==> config.mk <==
export PLATFORM = ihp-sg13g2
export DESIGN_NAME = tqvp_bus_initiator_flat
export DESIGN_NICKNAME = d
export VERILOG_FILES = /design/src/rtl/tqvp_bus_initiator_if.sv /design/src/rtl/tqvp_bus_initiator.sv /design/src/flat_wrapper.sv
export SDC_FILE = /design/constraint.sdc
export NUM_CORES = 1
export LEC_CHECK = 0
export BUFFER_PORTS_ARGS = -buffer_cell sg13g2_buf_2
export CAP_MARGIN = 10
export CORE_UTILIZATION = 40
export DETAILED_ROUTE_END_ITERATION = 7
export PLACE_DENSITY = 0.76
export SKIP_LAST_GASP = 1
export SYNTH_ARGS = -nofsm -noshare
export SYNTH_HDL_FRONTEND = slang
export SYNTH_SLANG_ARGS = --single-unit
==> constraint.sdc <==
create_clock -name clk -period 1.25 [get_ports clk]
set_clock_uncertainty 0.1 [all_clocks]
set_input_delay 0.25 -clock clk [delete_from_list [all_inputs] [get_ports clk]]
set_output_delay 0.25 -clock clk [all_outputs]
set_load 0.005 [all_outputs]
==> src/rtl/tqvp_bus_initiator_if.sv <==
// Bundle of signals around the TinyQV peripheral bus initiator.
//   cmd_*  : command request channel (valid/ready), offered by the host side
//   rsp_*  : response channel (valid/ready), one response per command
//   address, data_in, data_write_n, data_read_n : strobed bus toward the peripheral
//   data_out, data_ready                        : read return from the peripheral
// Modport master is taken by the initiator; slave by whoever drives commands,
// consumes responses and models the peripheral.
interface tqvp_bus_initiator_if;
  logic        cmd_valid;
  logic        cmd_ready;
  logic        cmd_write;
  logic [1:0]  cmd_size;
  logic [5:0]  cmd_addr;
  logic [31:0] cmd_wdata;

  logic        rsp_valid;
  logic        rsp_ready;
  logic [31:0] rsp_rdata;
  logic        rsp_err;

  logic [5:0]  address;
  logic [31:0] data_in;
  logic [1:0]  data_write_n;
  logic [1:0]  data_read_n;
  logic [31:0] data_out;
  logic        data_ready;

  modport master (
    input  cmd_valid, cmd_write, cmd_size, cmd_addr, cmd_wdata,
    input  rsp_ready, data_out, data_ready,
    output cmd_ready, rsp_valid, rsp_rdata, rsp_err,
    output address, data_in, data_write_n, data_read_n
  );

  modport slave (
    output cmd_valid, cmd_write, cmd_size, cmd_addr, cmd_wdata,
    output rsp_ready, data_out, data_ready,
    input  cmd_ready, rsp_valid, rsp_rdata, rsp_err,
    input  address, data_in, data_write_n, data_read_n
  );
endinterface

==> src/rtl/tqvp_bus_initiator.sv <==
// Initiator end of the TinyQV peripheral bus. Accepts one command at a time,
// drives a correctly timed write or read strobe toward a single peripheral
// and returns one response per command.
// Ports:
//   clk, rst_n  : clock, asynchronous active-low reset
//   b           : tqvp_bus_initiator_if.master (command, response, peripheral bus)
//   busy        : high whenever the initiator is not idle
//   err_count   : saturating count of error responses (illegal size, read timeout)
module tqvp_bus_initiator #(
  parameter int TIMEOUT_CYCLES = 16,
  parameter int ERRCNT_W       = 8
) (
  input  logic                clk,
  input  logic                rst_n,
  tqvp_bus_initiator_if.master b,
  output logic                busy,
  output logic [ERRCNT_W-1:0] err_count
);

  typedef enum logic [1:0] {IDLE, WR, RD, RESP} state_t;

  localparam logic [1:0] STROBE_IDLE = 2'b11;
  localparam logic [7:0] WAIT_LAST   = 8'(TIMEOUT_CYCLES - 1);

  state_t     state, state_nxt;
  logic [7:0] wait_cnt;
  logic       timeout;
  logic       err_set;

  // Zero-extend data to the width selected by a size code.
  function automatic logic [31:0] size_mask(input logic [31:0] d, input logic [1:0] sz);
    case (sz)
      2'b00:   size_mask = {24'h0, d[7:0]};
      2'b01:   size_mask = {16'h0, d[15:0]};
      default: size_mask = d;
    endcase
  endfunction

  assign b.cmd_ready = (state == IDLE);
  assign busy        = (state != IDLE);

  // Last permitted RD cycle; data_ready in this same cycle still wins.
  assign timeout = (wait_cnt == WAIT_LAST);

  always_ff @(posedge clk or negedge rst_n) begin
    // NOTE: sequential state is updated with <= so every register samples
    // the pre-edge values regardless of statement order.
    if (!rst_n) state <= IDLE;
    else        state <= state_nxt;
  end

  always_comb begin
    // NOTE: defaults first so no path through the case leaves a variable
    // unassigned, which would otherwise infer a latch.
    state_nxt = state;
    err_set   = 1'b0;
    case (state)
      IDLE: if (b.cmd_valid) begin
        if (b.cmd_size == 2'b11) begin
          state_nxt = RESP;
          err_set   = 1'b1;
        end else begin
          state_nxt = b.cmd_write ? WR : RD;
        end
      end
      WR:   state_nxt = RESP;
      RD: if (b.data_ready || timeout) begin
        state_nxt = RESP;
        err_set   = !b.data_ready;
      end
      RESP: if (b.rsp_ready) state_nxt = IDLE;
      default: state_nxt = IDLE;
    endcase
  end

  // Bus and response registers. The strobe register also remembers the size
  // of the read in flight, used to mask the returned data.
  always_ff @(posedge clk or negedge rst_n) begin
    if (!rst_n) begin
      b.address      <= '0;
      b.data_in      <= '0;
      b.data_write_n <= STROBE_IDLE;
      b.data_read_n  <= STROBE_IDLE;
      b.rsp_valid    <= 1'b0;
      b.rsp_rdata    <= '0;
      b.rsp_err      <= 1'b0;
      wait_cnt       <= '0;
    end else begin
      case (state)
        IDLE: if (b.cmd_valid) begin
          if (b.cmd_size == 2'b11) begin
            b.rsp_valid <= 1'b1;
            b.rsp_err   <= 1'b1;
            b.rsp_rdata <= '0;
          end else begin
            b.address <= b.cmd_addr;
            if (b.cmd_write) begin
              b.data_write_n <= b.cmd_size;
              b.data_in      <= size_mask(b.cmd_wdata, b.cmd_size);
            end else begin
              b.data_read_n <= b.cmd_size;
              b.data_in     <= '0;
              wait_cnt      <= '0;
            end
          end
        end
        WR: begin
          b.data_write_n <= STROBE_IDLE;
          b.rsp_valid    <= 1'b1;
          b.rsp_err      <= 1'b0;
          b.rsp_rdata    <= '0;
        end
        RD: begin
          if (b.data_ready) begin
            b.data_read_n <= STROBE_IDLE;
            b.rsp_valid   <= 1'b1;
            b.rsp_err     <= 1'b0;
            b.rsp_rdata   <= size_mask(b.data_out, b.data_read_n);
          end else if (timeout) begin
            b.data_read_n <= STROBE_IDLE;
            b.rsp_valid   <= 1'b1;
            b.rsp_err     <= 1'b1;
            b.rsp_rdata   <= '0;
          end else begin
            wait_cnt <= wait_cnt + 8'd1;
          end
        end
        RESP: if (b.rsp_ready) b.rsp_valid <= 1'b0;
        default: ;
      endcase
    end
  end

  always_ff @(posedge clk or negedge rst_n) begin
    if (!rst_n)                           err_count <= '0;
    else if (err_set && err_count != '1)  err_count <= err_count + 1'b1;
  end

endmodule

==> src/flat_wrapper.sv <==
// flat-port wrapper written by rule: the top's interface ports become plain ports
module tqvp_bus_initiator_flat 
#(
  parameter int TIMEOUT_CYCLES = 16,
  parameter int ERRCNT_W       = 8
)
  (clk, rst_n, busy, err_count, b_cmd_valid, b_cmd_write, b_cmd_size, b_cmd_addr, b_cmd_wdata, b_rsp_ready, b_data_out, b_data_ready, b_cmd_ready, b_rsp_valid, b_rsp_rdata, b_rsp_err, b_address, b_data_in, b_data_write_n, b_data_read_n);
  tqvp_bus_initiator_if b_i ();
  input  logic clk;
  input  logic rst_n;
  output logic busy;
  output logic [ERRCNT_W-1:0] err_count;
  input wire logic [$bits(b_i.cmd_valid)-1:0] b_cmd_valid;
  input wire logic [$bits(b_i.cmd_write)-1:0] b_cmd_write;
  input wire logic [$bits(b_i.cmd_size)-1:0] b_cmd_size;
  input wire logic [$bits(b_i.cmd_addr)-1:0] b_cmd_addr;
  input wire logic [$bits(b_i.cmd_wdata)-1:0] b_cmd_wdata;
  input wire logic [$bits(b_i.rsp_ready)-1:0] b_rsp_ready;
  input wire logic [$bits(b_i.data_out)-1:0] b_data_out;
  input wire logic [$bits(b_i.data_ready)-1:0] b_data_ready;
  output wire logic [$bits(b_i.cmd_ready)-1:0] b_cmd_ready;
  output wire logic [$bits(b_i.rsp_valid)-1:0] b_rsp_valid;
  output wire logic [$bits(b_i.rsp_rdata)-1:0] b_rsp_rdata;
  output wire logic [$bits(b_i.rsp_err)-1:0] b_rsp_err;
  output wire logic [$bits(b_i.address)-1:0] b_address;
  output wire logic [$bits(b_i.data_in)-1:0] b_data_in;
  output wire logic [$bits(b_i.data_write_n)-1:0] b_data_write_n;
  output wire logic [$bits(b_i.data_read_n)-1:0] b_data_read_n;
  assign b_i.cmd_valid = b_cmd_valid;
  assign b_i.cmd_write = b_cmd_write;
  assign b_i.cmd_size = b_cmd_size;
  assign b_i.cmd_addr = b_cmd_addr;
  assign b_i.cmd_wdata = b_cmd_wdata;
  assign b_i.rsp_ready = b_rsp_ready;
  assign b_i.data_out = b_data_out;
  assign b_i.data_ready = b_data_ready;
  assign b_cmd_ready = b_i.cmd_ready;
  assign b_rsp_valid = b_i.rsp_valid;
  assign b_rsp_rdata = b_i.rsp_rdata;
  assign b_rsp_err = b_i.rsp_err;
  assign b_address = b_i.address;
  assign b_data_in = b_i.data_in;
  assign b_data_write_n = b_i.data_write_n;
  assign b_data_read_n = b_i.data_read_n;
  tqvp_bus_initiator #(.TIMEOUT_CYCLES(TIMEOUT_CYCLES), .ERRCNT_W(ERRCNT_W)) u_core (.clk(clk), .rst_n(rst_n), .b(b_i), .busy(busy), .err_count(err_count));
endmodule
; Word level (Yosys, flattened, before mapping)
; Index checks and enable logic that the tools add are counted.
[word_totals]
regBits = 94
input_bits = 78
out_inout_bits = 86
wordCells = 90
[op_classes]
add_sub_neg = 2
n_eq_ne = 18
muxes = 42
bitwise = 1
n_reduce_logical = 17
[op_table]
columns = cell, count
row1 = $mux W32, 5
row2 = $pmux W32 S2, 2
row3 = $pmux W32 S3, 1
row4 = $mux W8, 5
row5 = $mux W2, 13
row6 = $add A8 B1 Y8 const B, 2
row7 = $pmux W8 S2, 1
row8 = $ne A2 B2 Y1 const B, 7
row9 = $reduce_and A4 Y1, 3
row10 = $mux W1, 9
row11 = $eq A8 B4 Y1 const B, 1
row12 = $ne A8 B8 Y1 const B, 1
row13 = $pmux W2 S2, 2
row14 = $pmux W2 S4, 1
row15 = $eq A2 B1 Y1 const B, 3
row16 = $eq A2 B2 Y1 const B, 3
row17 = $logic_not A2 Y1, 3
row18 = $reduce_and A3 Y1, 2
row19 = $reduce_and A6 Y1, 1
row20 = $reduce_bool A2 Y1, 3
row21 = $reduce_and A5 Y1, 1
row22 = $ne A2 B1 Y1 const B, 2
row23 = $pmux W1 S4, 1
row24 = $ne A3 B2 Y1 const B, 1
row25 = other kinds (7), 7

; Depth between registers and ports, before layout
; Gate-level depths: netlist of the first run.
[depth]
depth_word = 5
depth_mapped = 9
depth_no_buf = 6

; Least setup slack after synthesis of the first run
; OpenSTA, ideal clock, no wires.
[synth_path]
kind = register to register
start = reg u_core.wait_cnt[0]
end = reg u_core.err_count[3]
setup_ns = 0.125
arrival_time_ns = 1.003
required_ns = 1.025
slack_ns = 0.022
path_stages_with_launch = 7
path_buffers = 1
period_less_slack_ns = 1.228
path_cell_list = dfrbpq_1 -> and4_1 -> buf_8 -> nand4_1 -> a22oi_1 -> and2_1 -> a21oi_2
[synth_between]
elab_chain_len = 5
[synth_rtl]
columns = item, line_no
row1 = "start, declared", tqvp_bus_initiator.sv:26  ; logic [7:0] wait_cnt;
row2 = "start signal, assigned", tqvp_bus_initiator.sv:125  ; wait_cnt <= wait_cnt + 8'd1;
row3 = $eq A8 B4 Y1, tqvp_bus_initiator.sv:43  ; assign timeout = (wait_cnt == WAIT_LAST);
row4 = $logic_or A1 B1 Y1, tqvp_bus_initiator.sv:67  ; RD: if (b.data_ready || timeout) begin
row5 = $mux W1, tqvp_bus_initiator.sv:67
row6 = $pmux W1 S2, tqvp_bus_initiator.sv:57  ; case (state)
row7 = $logic_and A1 B1 Y1, tqvp_bus_initiator.sv:136  ; else if (err_set && err_count != '1) err_count <= err_count + 1'b1;
row8 = "end signal, assigned", tqvp_bus_initiator.sv:136
row9 = "end, declared", tqvp_bus_initiator.sv:17  ; output logic [ERRCNT_W-1:0] err_count
; Every way passes these cells.
; A chain may end at the register's enable or synchronous reset.

; Worst setup path in the final report of the first run
[layout_path]
start = reg u_core.state[0]
end = out b_cmd_ready
[layout_between]
elab_chain_len = 1
[layout_rtl]
columns = item, line_no
row1 = "start, declared", tqvp_bus_initiator.sv:25  ; state_t state, state_nxt;
row2 = "start signal, assigned", tqvp_bus_initiator.sv:49  ; else state <= state_nxt;
row3 = $logic_not A2 Y1, tqvp_bus_initiator.sv:39  ; assign b.cmd_ready = (state == IDLE);
row4 = "end, declared", flat_wrapper.sv:21  ; output wire logic [$bits(b_i.cmd_ready)-1:0] b_cmd_ready;
; Every way passes these cells.

==> results of run 1 <==
-- worst paths after layout --
kind / start / end / cells after the start
max in group asynchronous: rst_n / u_core.wait_cnt[5]$_DFFE_PN0P_ / 3
min: b_cmd_size[1] / u_core.b.data_write_n[1]$_DFFE_PN1P_ / 2
max: u_core.state[0]$_DFFE_PN0P_ / b_cmd_ready / 4
max reg2reg: u_core.state[0]$_DFFE_PN0P_ / u_core.b.data_in[31]$_DFFE_PN0P_ / 8
min reg2reg: u_core.b.data_in[16]$_DFFE_PN0P_ / u_core.b.data_in[16]$_DFFE_PN0P_ / 2
min in group asynchronous: rst_n / u_core.b.address[3]$_DFFE_PN0P_ / 1
-- report_power, final --
part	internal (mW)	total, mW	switching (mW)
clock network	0.971	1.70	0.730
registers	5.59	6.00	0.404
logic	1.40	2.60	1.20
-- worst max-delay path, stage by stage, from the launching register on --
cell      delay, ns
dfrbpq_2       0.19
or2_1          0.13
inv_2          0.06
buf_8          0.08
buf_8          0.06
-- registers in the layout, indices dropped and copies added, names as in the netlist --
register / cells
u_core.b.address: 6
u_core.b.data_in: 32
u_core.b.data_read_n: 2
u_core.b.data_write_n: 2
u_core.b.rsp_err: 1
u_core.b.rsp_rdata: 32
u_core.b.rsp_valid: 1
u_core.err_count: 8
u_core.state: 2
u_core.wait_cnt: 8
-- per-layer routing --
layer   GRT usage [%]  share of wire, %
Metal2           21.4                55
Metal3           12.2                42
Metal4          0.450               3.4
Metal5              0                 0
-- through the flow --
stage	utilization [%]	setup TNS, ns	area, sq um
after floorplan	-	0	7620
after global placement	50.2	0	9400
after detailed placement	50.2	-0.740	9400
after CTS	56.4	-0.0181	10600
after global routing	57.3	-0.298	10700
final	57.3	0	10700
-- timing repair --
item	4_1_cts	5_1_grt
resized for setup	3	18
endpoints found under the setup margin	22	48
pin swaps	4	10
gates cloned	0	0
setup buffers	2	9
hold endpoints to repair	46	2
hold buffers	46	2
-- cells by family (layout without fill, tap and decap cells) --
group                  Yosys count  after routing  share of synthesized area [%]
AO/OA/AOI/OAI                  105            105                           14.3
multiplexers                     8              8                           1.90
buffers and inverters           43            331                           5.57
flip-flops                      94             94                           60.4
XOR/XNOR                         2              2                          0.381
AND/OR/NAND/NOR                160            160                           17.5
-- area by class of cell --
type / instances / area (sq um)
Inverter: 21 / 116
Sequential cell: 94 / 4620
Clock buffer: 17 / 392
Timing Repair Buffer: 291 / 3000
Multi-Input combinational cell: 275 / 2600
Fill cell: 962 / 8010
Clock inverter: 2 / 10.9
-- layout by cell type, fill, tap and decap left out, types with 2 or more instances in the layout --
| master | count |
|---|---|
| buf_2 | 178 |
| dfrbpq_1 | 88 |
| nand2_1 | 84 |
| o21ai_1 | 55 |
| buf_1 | 53 |
| dlygate4sd3_1 | 48 |
| a21o_1 | 33 |
| and2_1 | 31 |
| inv_1 | 22 |
| buf_8 | 21 |
| a21oi_1 | 12 |
| nand3_1 | 11 |
| mux2_1 | 8 |
| buf_4 | 8 |
| nor3_1 | 7 |
| dfrbpq_2 | 6 |
| nand2b_1 | 5 |
| or2_1 | 4 |
| nor2_1 | 4 |
| a22oi_1 | 3 |
| nand4_1 | 3 |
| nor2b_1 | 2 |
| and3_1 | 2 |
| a21oi_2 | 2 |
| and2_2 | 2 |
==> results.sh, run 1 <==
export IMPL_status="finished with violations"
export IMPL_violations="fanout limit"
export IMPL_syn_area_per_cell_sq_um=18.5
export IMPL_vias=3919
export IMPL_die_h_microns=173
export IMPL_worstMarginPinSlew_ns=0.406
export IMPL_layout_cells_non_filler=700
export IMPL_worstPathRequired_ns=0.90
export IMPL_cts_tree="built"
export IMPL_pre_cts_ws_ns=-0.0560
export IMPL_yosysTopAreaCell="dfrbpq_1"
export IMPL_fmax_mhz=822
export IMPL_yosysMostFrequentCell="dfrbpq_1"
export IMPL_io_buffer_count=163
export IMPL_antenna_cells=0
export IMPL_crit_fanout=4
export IMPL_slew_violations=0
export IMPL_synth_seq_cells=94
export IMPL_crit_path_end_kind="output pin"
export IMPL_holdWs_ns=0.0319
export IMPL_power_per_cell_area_nw_per_um2=959
export IMPL_fanout_violations=1
export IMPL_rsz0062_at_grt="yes"
export IMPL_die_area_sq_um=29900
export IMPL_wl_per_cell_microns=26.2
export IMPL_finalCritPeriodShare_pct=97.4
export IMPL_dp_hpwl_mm=13.9
export IMPL_setup_ws_ns=0.0330
export IMPL_path_clk_slew_ns=0.04
export IMPL_area_growth_pct=40.8
export IMPL_ir_drop_mv=10.5
export IMPL_slew_headroom_pct=83.8
export IMPL_cp_arrival_ns=0.87
export IMPL_synth_top_cells_by_count="dfrbpq_1 (94), nand2_1 (84), o21ai_1 (55)"
export IMPL_num_rows=36
export IMPL_ys_seq_area_share_pct=60.4
export IMPL_drive_above_1_share_pct=31.7
export IMPL_htree_levels=4
export IMPL_dr_wl_metal4_microns=633
export IMPL_worstSetupPathType="reg -> out"
export IMPL_nWellTaps=0
export IMPL_fin_nets=778
export IMPL_ys_warn_count=1
export IMPL_setup_viol=0
export IMPL_wl_metal3_mm=7.65
export IMPL_critPathLaunchType="flip-flop"
export IMPL_cts_buffers=17
export IMPL_syn_area_sq_um=7620
export IMPL_drc=0
export IMPL_start_util_pct=40.7
export IMPL_grt_overflow=0
export IMPL_cts_buffer_depth=2
export IMPL_track_usage_pct=8.22
export IMPL_r2r_setup_slack_ns=0.03
export IMPL_yosysUniqueCellTypes=29
export IMPL_syn_nets=490
export IMPL_root_buffer="buf_4"
export IMPL_core_area_sq_um=18700
export IMPL_clock_latency_ns=0.34
export IMPL_die_w_microns=173
export IMPL_yosys_most_used_dff="dfrbpq_1"
export IMPL_grt_start_max_net_pins=17
export IMPL_metal2_length_mm=10.1
export IMPL_placed_cells=622
export IMPL_grt_pass1_wl_mm=28.1
export IMPL_antenna_found_initial=0
export IMPL_period_needed_ns=1.22
export IMPL_yosys_top_cells_area="dfrbpq_1 (60%), nand2_1 (8.0%), o21ai_1 (6.5%), a21o_1 (5.5%), and2_1 (3.9%)"
export IMPL_hold_class="in -> reg"
export IMPL_drt_iter0_drc=129
export IMPL_dr_pass1_iters=4
export IMPL_cap_viol_max_count=0
export IMPL_cts_sinks=94
export IMPL_routed_wl_mm=18.4
export IMPL_drtAntennaViolNets=0
export IMPL_synth_top_area_share_pct=60.4
export IMPL_vias_per_cell=5.60
export IMPL_boundaryPins=164
export IMPL_p_leak_nw=590
export IMPL_final_hold_violation_count=0
export IMPL_first_global_vias=3959
export IMPL_p_total_mw=10.3
export IMPL_syn_instance_count=412
export IMPL_place_gp_congestion=0.565
Note: power is estimated with default switching activity, not from simulation.
==> run 2, diff against run 1 <==
--- a/constraint.sdc
+++ b/constraint.sdc
@@ -4,2 +4,2 @@
 set_output_delay 0.25 -clock clk [all_outputs]
-set_load 0.005 [all_outputs]
+set_load 0.02 [all_outputs]
==> run 2 against run 1 <==
  * The run still ends with fanout limit unresolved
  * Critical path type is now reg -> reg
  * Clock power hardly changed
  * Maximum frequency fell by 2.3%
  * Hold slack worse by 0.0092 ns
  * Highest routed layer unchanged
  * First-iteration DRC count is 15% lower
  * Non-clock buffer count fell by 10
  * Largest power group unchanged
  * Wire length decreased by 4.7%
==> results.sh, run 2 (same netlist as run 1, synthesis figures left out) <==
export IMPL_slew_violations=0
export IMPL_switchingPower_mw=2.83
export IMPL_violations="fanout limit"
export IMPL_power_per_cell_area_nw_per_um2=1010
export IMPL_worstMarginPinSlew_ns=0.347
export IMPL_fmax_mhz=803
export IMPL_clock_latency_ns=0.34
export IMPL_path_cells="nor4_2 -> nand4_1 -> buf_2 -> a22oi_1 -> buf_1 -> xor2_1"
export IMPL_grt_overflow=0
export IMPL_antenna_found_initial=0
export IMPL_crit_family="simple AND/OR/NAND/NOR gates"
export IMPL_p_leak_nw=595
export IMPL_dr_pass1_iters=6
export IMPL_routed_wl_mm=17.5
export IMPL_die_w_microns=173
export IMPL_status="finished with violations"
export IMPL_fin_area_sq_um=10700
export IMPL_die_area_sq_um=29900
export IMPL_layout_common_cells="buf_2 (179), dfrbpq_1 (92), nand2_1 (82)"
export IMPL_hp_start="b_rsp_ready"
export IMPL_layout_cells_non_filler=690
export IMPL_root_buffer="buf_4"
export IMPL_dr_wl_metal4_microns=238
export IMPL_final_hold_violation_count=0
export IMPL_vias=3826
export IMPL_seqCellArea_sq_um=4610
export IMPL_placed_cells=618
export IMPL_worstSetupPathType="reg -> reg"
export IMPL_cts_buffer_depth=2
export IMPL_critPathLaunchType="flip-flop"
export IMPL_antenna_cells=0
export IMPL_rsz0062_at_grt="yes"
export IMPL_crit_fanout=3
export IMPL_critical_path_max_stage_delay_ns=0.19
export IMPL_num_rows=36
export IMPL_dp_hpwl_mm=13.6
export IMPL_vias_per_cell=5.54
export IMPL_reg_largest_list="u_core.b.data_in (32), u_core.b.rsp_rdata (32)"
export IMPL_cts_sinks=94
export IMPL_setup_viol=0
export IMPL_seq_power_share_pct=55.5
export IMPL_fin_nets=768
export IMPL_slew_headroom_pct=86.2
export IMPL_fanout_violations=1
export IMPL_power_internal_mw=7.96
export IMPL_worstPathRequired_ns=1.36
export IMPL_pre_cts_ws_ns=-0.0711
export IMPL_wl_per_cell_microns=25.4
export IMPL_r2r_setup_slack_ns=0.005
export IMPL_track_usage_pct=7.91
export IMPL_timing_rr_end="u_core.err_count[0]$_DFFE_PN0P_"
export IMPL_drc=0
export IMPL_multi_input_area_sq_um=2610
export IMPL_finalCritPeriodShare_pct=99.6
export IMPL_nWellTaps=0
export IMPL_place_area_sq_um=9410
export IMPL_wl_metal3_mm=7.81
export IMPL_core_area_sq_um=18700
export IMPL_cp_arrival_ns=1.36
export IMPL_metal2_length_mm=9.46
export IMPL_htree_levels=4
export IMPL_worst_r2r_path_depth=6
export IMPL_grt_pass1_wl_mm=27.5
export IMPL_holdWs_ns=0.0227
export IMPL_setup_ws_ns=0.00493
export IMPL_crit_path_end_kind="flip-flop"
export IMPL_r2r_start="u_core.wait_cnt[4]$_DFFE_PN0P_"
export IMPL_hold_depth=3
export IMPL_swShare_pct=26.2
export IMPL_ir_drop_mv=11.5
export IMPL_p_total_mw=10.8
export IMPL_drive_above_1_share_pct=32.3
export IMPL_io_buffer_count=163
export IMPL_area_growth_pct=40.0
export IMPL_die_h_microns=173
export IMPL_cts_buffers=17
export IMPL_grt_start_max_net_pins=17
export IMPL_cp_buffers_inverters=2
export IMPL_hold_class="in -> reg"
export IMPL_p_clk_share_pct=15.6
export IMPL_nFillCells=959
export IMPL_place_gp_congestion=0.568
export IMPL_start_util_pct=40.7
export IMPL_holdPathEnd="u_core.b.rsp_valid$_DFFE_PN0P_"
export IMPL_boundaryPins=164
export IMPL_period_needed_ns=1.25
export IMPL_path_clk_slew_ns=0.04
export IMPL_cts_tree="built"
export IMPL_cap_viol_max_count=0
export IMPL_first_global_vias=4132
export IMPL_final_common_cell="buf_2"
export IMPL_cp_slowest_cell="dfrbpq_2"
export IMPL_drt_iter0_drc=110
export IMPL_power_frac_comb_pct=28.9
export IMPL_drtAntennaViolNets=0
[run 2: cell types whose count changed in the layout (fill, tap and decap cells not counted), sizes merged]
| cell | previous run | this run |
|---|---|---|
| dlygate4sd3 | 48 | 47 |
| buf | 260 | 251 |
[run 2: area by class of cell]
| cell class | instances | share of cell area (%) |
|---|---|---|
| multi-input combinational | 275 | 24.4 |
| clock buffer | 17 | 3.67 |
| sequential | 94 | 43.2 |
| inverter | 21 | 1.12 |
| timing repair buffer | 281 | 27.5 |
| clock inverter | 2 | 0.102 |
[run 2: worst max-delay path by stage]
stage,startpoint,cells past startpoint,to
global route,u_core.wait_cnt[4]$_DFFE_PN0P_,6,u_core.err_count[0]$_DFFE_PN0P_
detailed placement,b_cmd_size[0],7,u_core.b.rsp_rdata[25]$_DFFE_PN0P_
global placement,b_cmd_valid,7,u_core.b.rsp_rdata[25]$_DFFE_PN0P_
floorplan,u_core.wait_cnt[0]$_DFFE_PN0P_,6,u_core.err_count[3]$_DFFE_PN0P_
finish,u_core.wait_cnt[4]$_DFFE_PN0P_,6,u_core.err_count[0]$_DFFE_PN0P_
CTS,u_core.state[1]$_DFFE_PN0P_,8,u_core.b.rsp_rdata[9]$_DFFE_PN0P_
[run 2: layer usage]
layer | up-vias | GRT usage, % | part of all wire, %
Metal5 | - | 0 | 0
Metal3 | 37 | 12.5 | 45
Metal2 | 1778 | 20.0 | 54
Metal4 | 0 | 0 | 1.4
Metal1 | 2011 | - | -
[run 2: repair_timing]
item,4_1_cts,5_1_grt
resized for setup,4,14
endpoints found under the setup margin,22,48
hold buffers,47,0
setup buffers,1,6
pin swaps,5,8
endpoints found under the hold margin,47,0
[run 2: tightest hold or removal path, cell delays in order]
cell      delay (ns)
buf_2           0.06
nand2b_1        0.06
a21oi_1         0.05
[run 2: power by group through the flow]
stage	sequential [mW]	combinational [mW]	clock, mW
3_5_place_dp	6.02	2.96	0
4_1_cts	5.98	3.07	1.73
6_report	5.99	3.12	1.69
3_3_place_gp	6.01	2.88	0
2_1_floorplan	6.48	1.22	0
5_1_grt	6.07	3.38	1.84
[run 2: per-stage QoR]
stage          TNS (ns)  utilization (%)
2_1_floorplan         0                -
3_3_place_gp     -0.263             50.2
3_5_place_dp     -0.858             50.2
5_1_grt          -0.371             56.9
6_report              0             56.9
4_1_cts               0             56.5
==> run 3, diff against run 2 <==
Settings changed: PLACE_DENSITY 0.76 to 0.69, SETUP_SLACK_MARGIN set to 0.1.
==> run 3 against run 2 <==
  * The flow finishes with violations (fanout limit, setup timing)
  * Die area stayed put
  * Register-to-register slack worse by 0.03 ns
  * Global-route usage is 0.28 points higher
  * Critical endpoint is now u_core.wait_cnt[7]$_DFFE_PN0P_
  * Maximum frequency is 2.6% lower
  * Wire length is 7.8% higher
  * Worst setup slack worse by 0.033 ns
  * Highest routed layer unchanged
  * Hold slack better by 0.012 ns
  * Critical path depth is 2 higher
  * Sequential share of layout area is 3.4 points lower
  * First-iteration DRC count is 86% higher
  * Via count is 5.5% higher
  * Clock power is 10% higher
==> results.sh, run 3 (same netlist as run 1, synthesis figures left out) <==
export IMPL_ir_drop_mv=31.3
export IMPL_grt_overflow=0
export IMPL_reg_largest_list="u_core.b.data_in (32), u_core.b.rsp_rdata (32)"
export IMPL_antenna_found_initial=0
export IMPL_final_util_pct=61.9
export IMPL_die_w_microns=173
export IMPL_root_buffer="buf_4"
export IMPL_worstSetupPathType="reg -> reg"
export IMPL_drc=0
export IMPL_fanout_violations=1
export IMPL_rsz0062_at_grt="yes"
export IMPL_power_internal_mw=8.61
export IMPL_layout_common_cells="buf_2 (179), dfrbpq_1 (90), nand2_1 (71)"
export IMPL_wl_metal3_mm=7.86
export IMPL_hold_class="in -> reg"
export IMPL_final_hold_violation_count=0
export IMPL_htree_levels=4
export IMPL_switchingPower_mw=3.05
export IMPL_cts_buffers=17
export IMPL_area_growth_pct=52.1
export IMPL_cts_buffer_depth=2
export IMPL_crit_fanout=4
export IMPL_fin_nets=797
export IMPL_nWellTaps=0
export IMPL_track_usage_pct=8.20
export IMPL_die_h_microns=173
export IMPL_p_total_mw=11.7
export IMPL_timing_rr_end="u_core.wait_cnt[7]$_DFFE_PN0P_"
export IMPL_final_common_cell="buf_2"
export IMPL_wl_per_cell_microns=25.8
export IMPL_slew_headroom_pct=83.7
export IMPL_r2r_setup_slack_ns=-0.03
export IMPL_setup_ws_ns=-0.0286
export IMPL_grt_start_max_net_pins=17
export IMPL_nFillCells=946
export IMPL_first_global_vias=4113
export IMPL_dr_wl_metal4_microns=509
export IMPL_power_frac_comb_pct=32.6
export IMPL_worst_r2r_path_depth=8
export IMPL_seq_power_share_pct=51.5
export IMPL_cap_viol_max_count=0
export IMPL_r2r_start="u_core.wait_cnt[5]$_DFFE_PN0P_"
export IMPL_crit_path_end_kind="flip-flop"
export IMPL_drtAntennaViolNets=0
export IMPL_start_util_pct=40.7
export IMPL_period_needed_ns=1.28
export IMPL_drive_above_1_share_pct=34.8
export IMPL_vias_per_cell=5.52
export IMPL_dr_pass1_iters=4
export IMPL_slew_violations=0
export IMPL_num_rows=36
export IMPL_metal2_length_mm=10.5
export IMPL_hold_depth=3
export IMPL_worstPathRequired_ns=1.36
export IMPL_path_clk_slew_ns=0.04
export IMPL_status="finished with violations"
export IMPL_power_per_cell_area_nw_per_um2=1000
export IMPL_antenna_cells=0
export IMPL_fmax_mhz=782
export IMPL_p_clk_share_pct=15.9
export IMPL_cts_tree="built"
export IMPL_seqCellArea_sq_um=4610
export IMPL_swShare_pct=26.1
export IMPL_holdPathEnd="u_core.b.rsp_valid$_DFFE_PN0P_"
export IMPL_cts_sinks=94
export IMPL_dp_hpwl_mm=13.6
export IMPL_violations="fanout limit, setup timing"
export IMPL_hp_start="b_rsp_ready"
export IMPL_die_area_sq_um=29900
export IMPL_io_buffer_count=163
export IMPL_finalCritPeriodShare_pct=102
export IMPL_routed_wl_mm=18.9
export IMPL_grt_pass1_wl_mm=28.2
export IMPL_critPathLaunchType="flip-flop"
export IMPL_setup_viol=21
export IMPL_clock_latency_ns=0.33
export IMPL_boundaryPins=164
export IMPL_core_area_sq_um=18700
export IMPL_pre_cts_ws_ns=-0.0674
export IMPL_p_leak_nw=549
export IMPL_worstMarginPinSlew_ns=0.409
export IMPL_multi_input_area_sq_um=2670
export IMPL_cp_arrival_ns=1.39
export IMPL_vias=4037
export IMPL_place_gp_congestion=0.578
export IMPL_drt_iter0_drc=205
run 3: cell count changes in the layout (fill, tap and decap cells not counted), sizes merged:
cell | before | now
buf | 251 | 285
dlygate4sd3 | 47 | 55
run 3: per-stage QoR:
step / std cells / hold slack [ns] / TNS, ns / area (sq um)
CTS: 709 / 0.0000938 / 0 / 11100
floorplan: 412 / 0.167 / 0 / 7670
global route: 732 / 0.00200 / -2.68 / 11600
finish: 732 / 0.0342 / -0.102 / 11600
global placement: 619 / 0.172 / -0.259 / 9420
detailed placement: 620 / 0.175 / -0.550 / 9420
run 3: timing repair:
action / 4_1_cts / 5_1_grt
endpoints found under the setup margin: 72 / 87
setup buffers: 13 / 12
pin swaps: 35 / 25
hold buffers: 44 / 11
endpoints found under the hold margin: 44 / 11
gates resized for setup: 48 / 30
run 3: worst max-delay path by stage:
| stage | cells past startpoint | to | slack, ns | start |
|---|---|---|---|---|
| 3_5_place_dp | 6 | u_core.b.rsp_rdata[25]$_DFFE_PN0P_ | -0.07 | u_core.state[1]$_DFFE_PN0P_ |
| 4_1_cts | 6 | u_core.err_count[6]$_DFFE_PN0P_ | 0.04 | u_core.wait_cnt[5]$_DFFE_PN0P_ |
| 3_3_place_gp | 7 | u_core.b.rsp_rdata[31]$_DFFE_PN0P_ | -0.03 | b_cmd_valid |
| 2_1_floorplan | 6 | u_core.err_count[3]$_DFFE_PN0P_ | 0.04 | u_core.wait_cnt[0]$_DFFE_PN0P_ |
| 6_report | 8 | u_core.wait_cnt[7]$_DFFE_PN0P_ | -0.03 | u_core.wait_cnt[5]$_DFFE_PN0P_ |
| 5_1_grt | 8 | u_core.wait_cnt[7]$_DFFE_PN0P_ | -0.10 | u_core.wait_cnt[4]$_DFFE_PN0P_ |
run 3: area by class of cell:
class	instances	share of cell area [%]
clock buffers	30	4.19
clock inverters	2	0.0939
inverters	21	1.06
multi-input cells	275	23.0
flip-flops and latches	94	39.8
repair buffers	310	31.8
run 3: worst max-delay path: stages (launching register included):
cell and delay, ns:
dfrbpq_1 0.19, nor4_2 0.19, buf_1 0.12, buf_2 0.08
nand2_2 0.05, a22oi_1 0.10, buf_2 0.13, a21o_1 0.09
a21o_1 0.11
run 3: metal layers:
metal	part of all wire, %	GRT usage, %	vias up
Metal5	0	0	-
Metal1	-	-	2088
Metal4	2.7	0	0
Metal3	42	12.4	77
Metal2	56	21.4	1872
run 3: power groups by stage:
stage / registers (mW) / logic (mW) / clock network, mW
floorplan: 6.48 / 1.26 / 0
global placement: 5.98 / 2.88 / 0
detailed placement: 6.01 / 2.94 / 0
CTS: 5.99 / 3.59 / 1.91
global route: 6.09 / 4.07 / 2.03
finish: 6.00 / 3.80 / 1.86
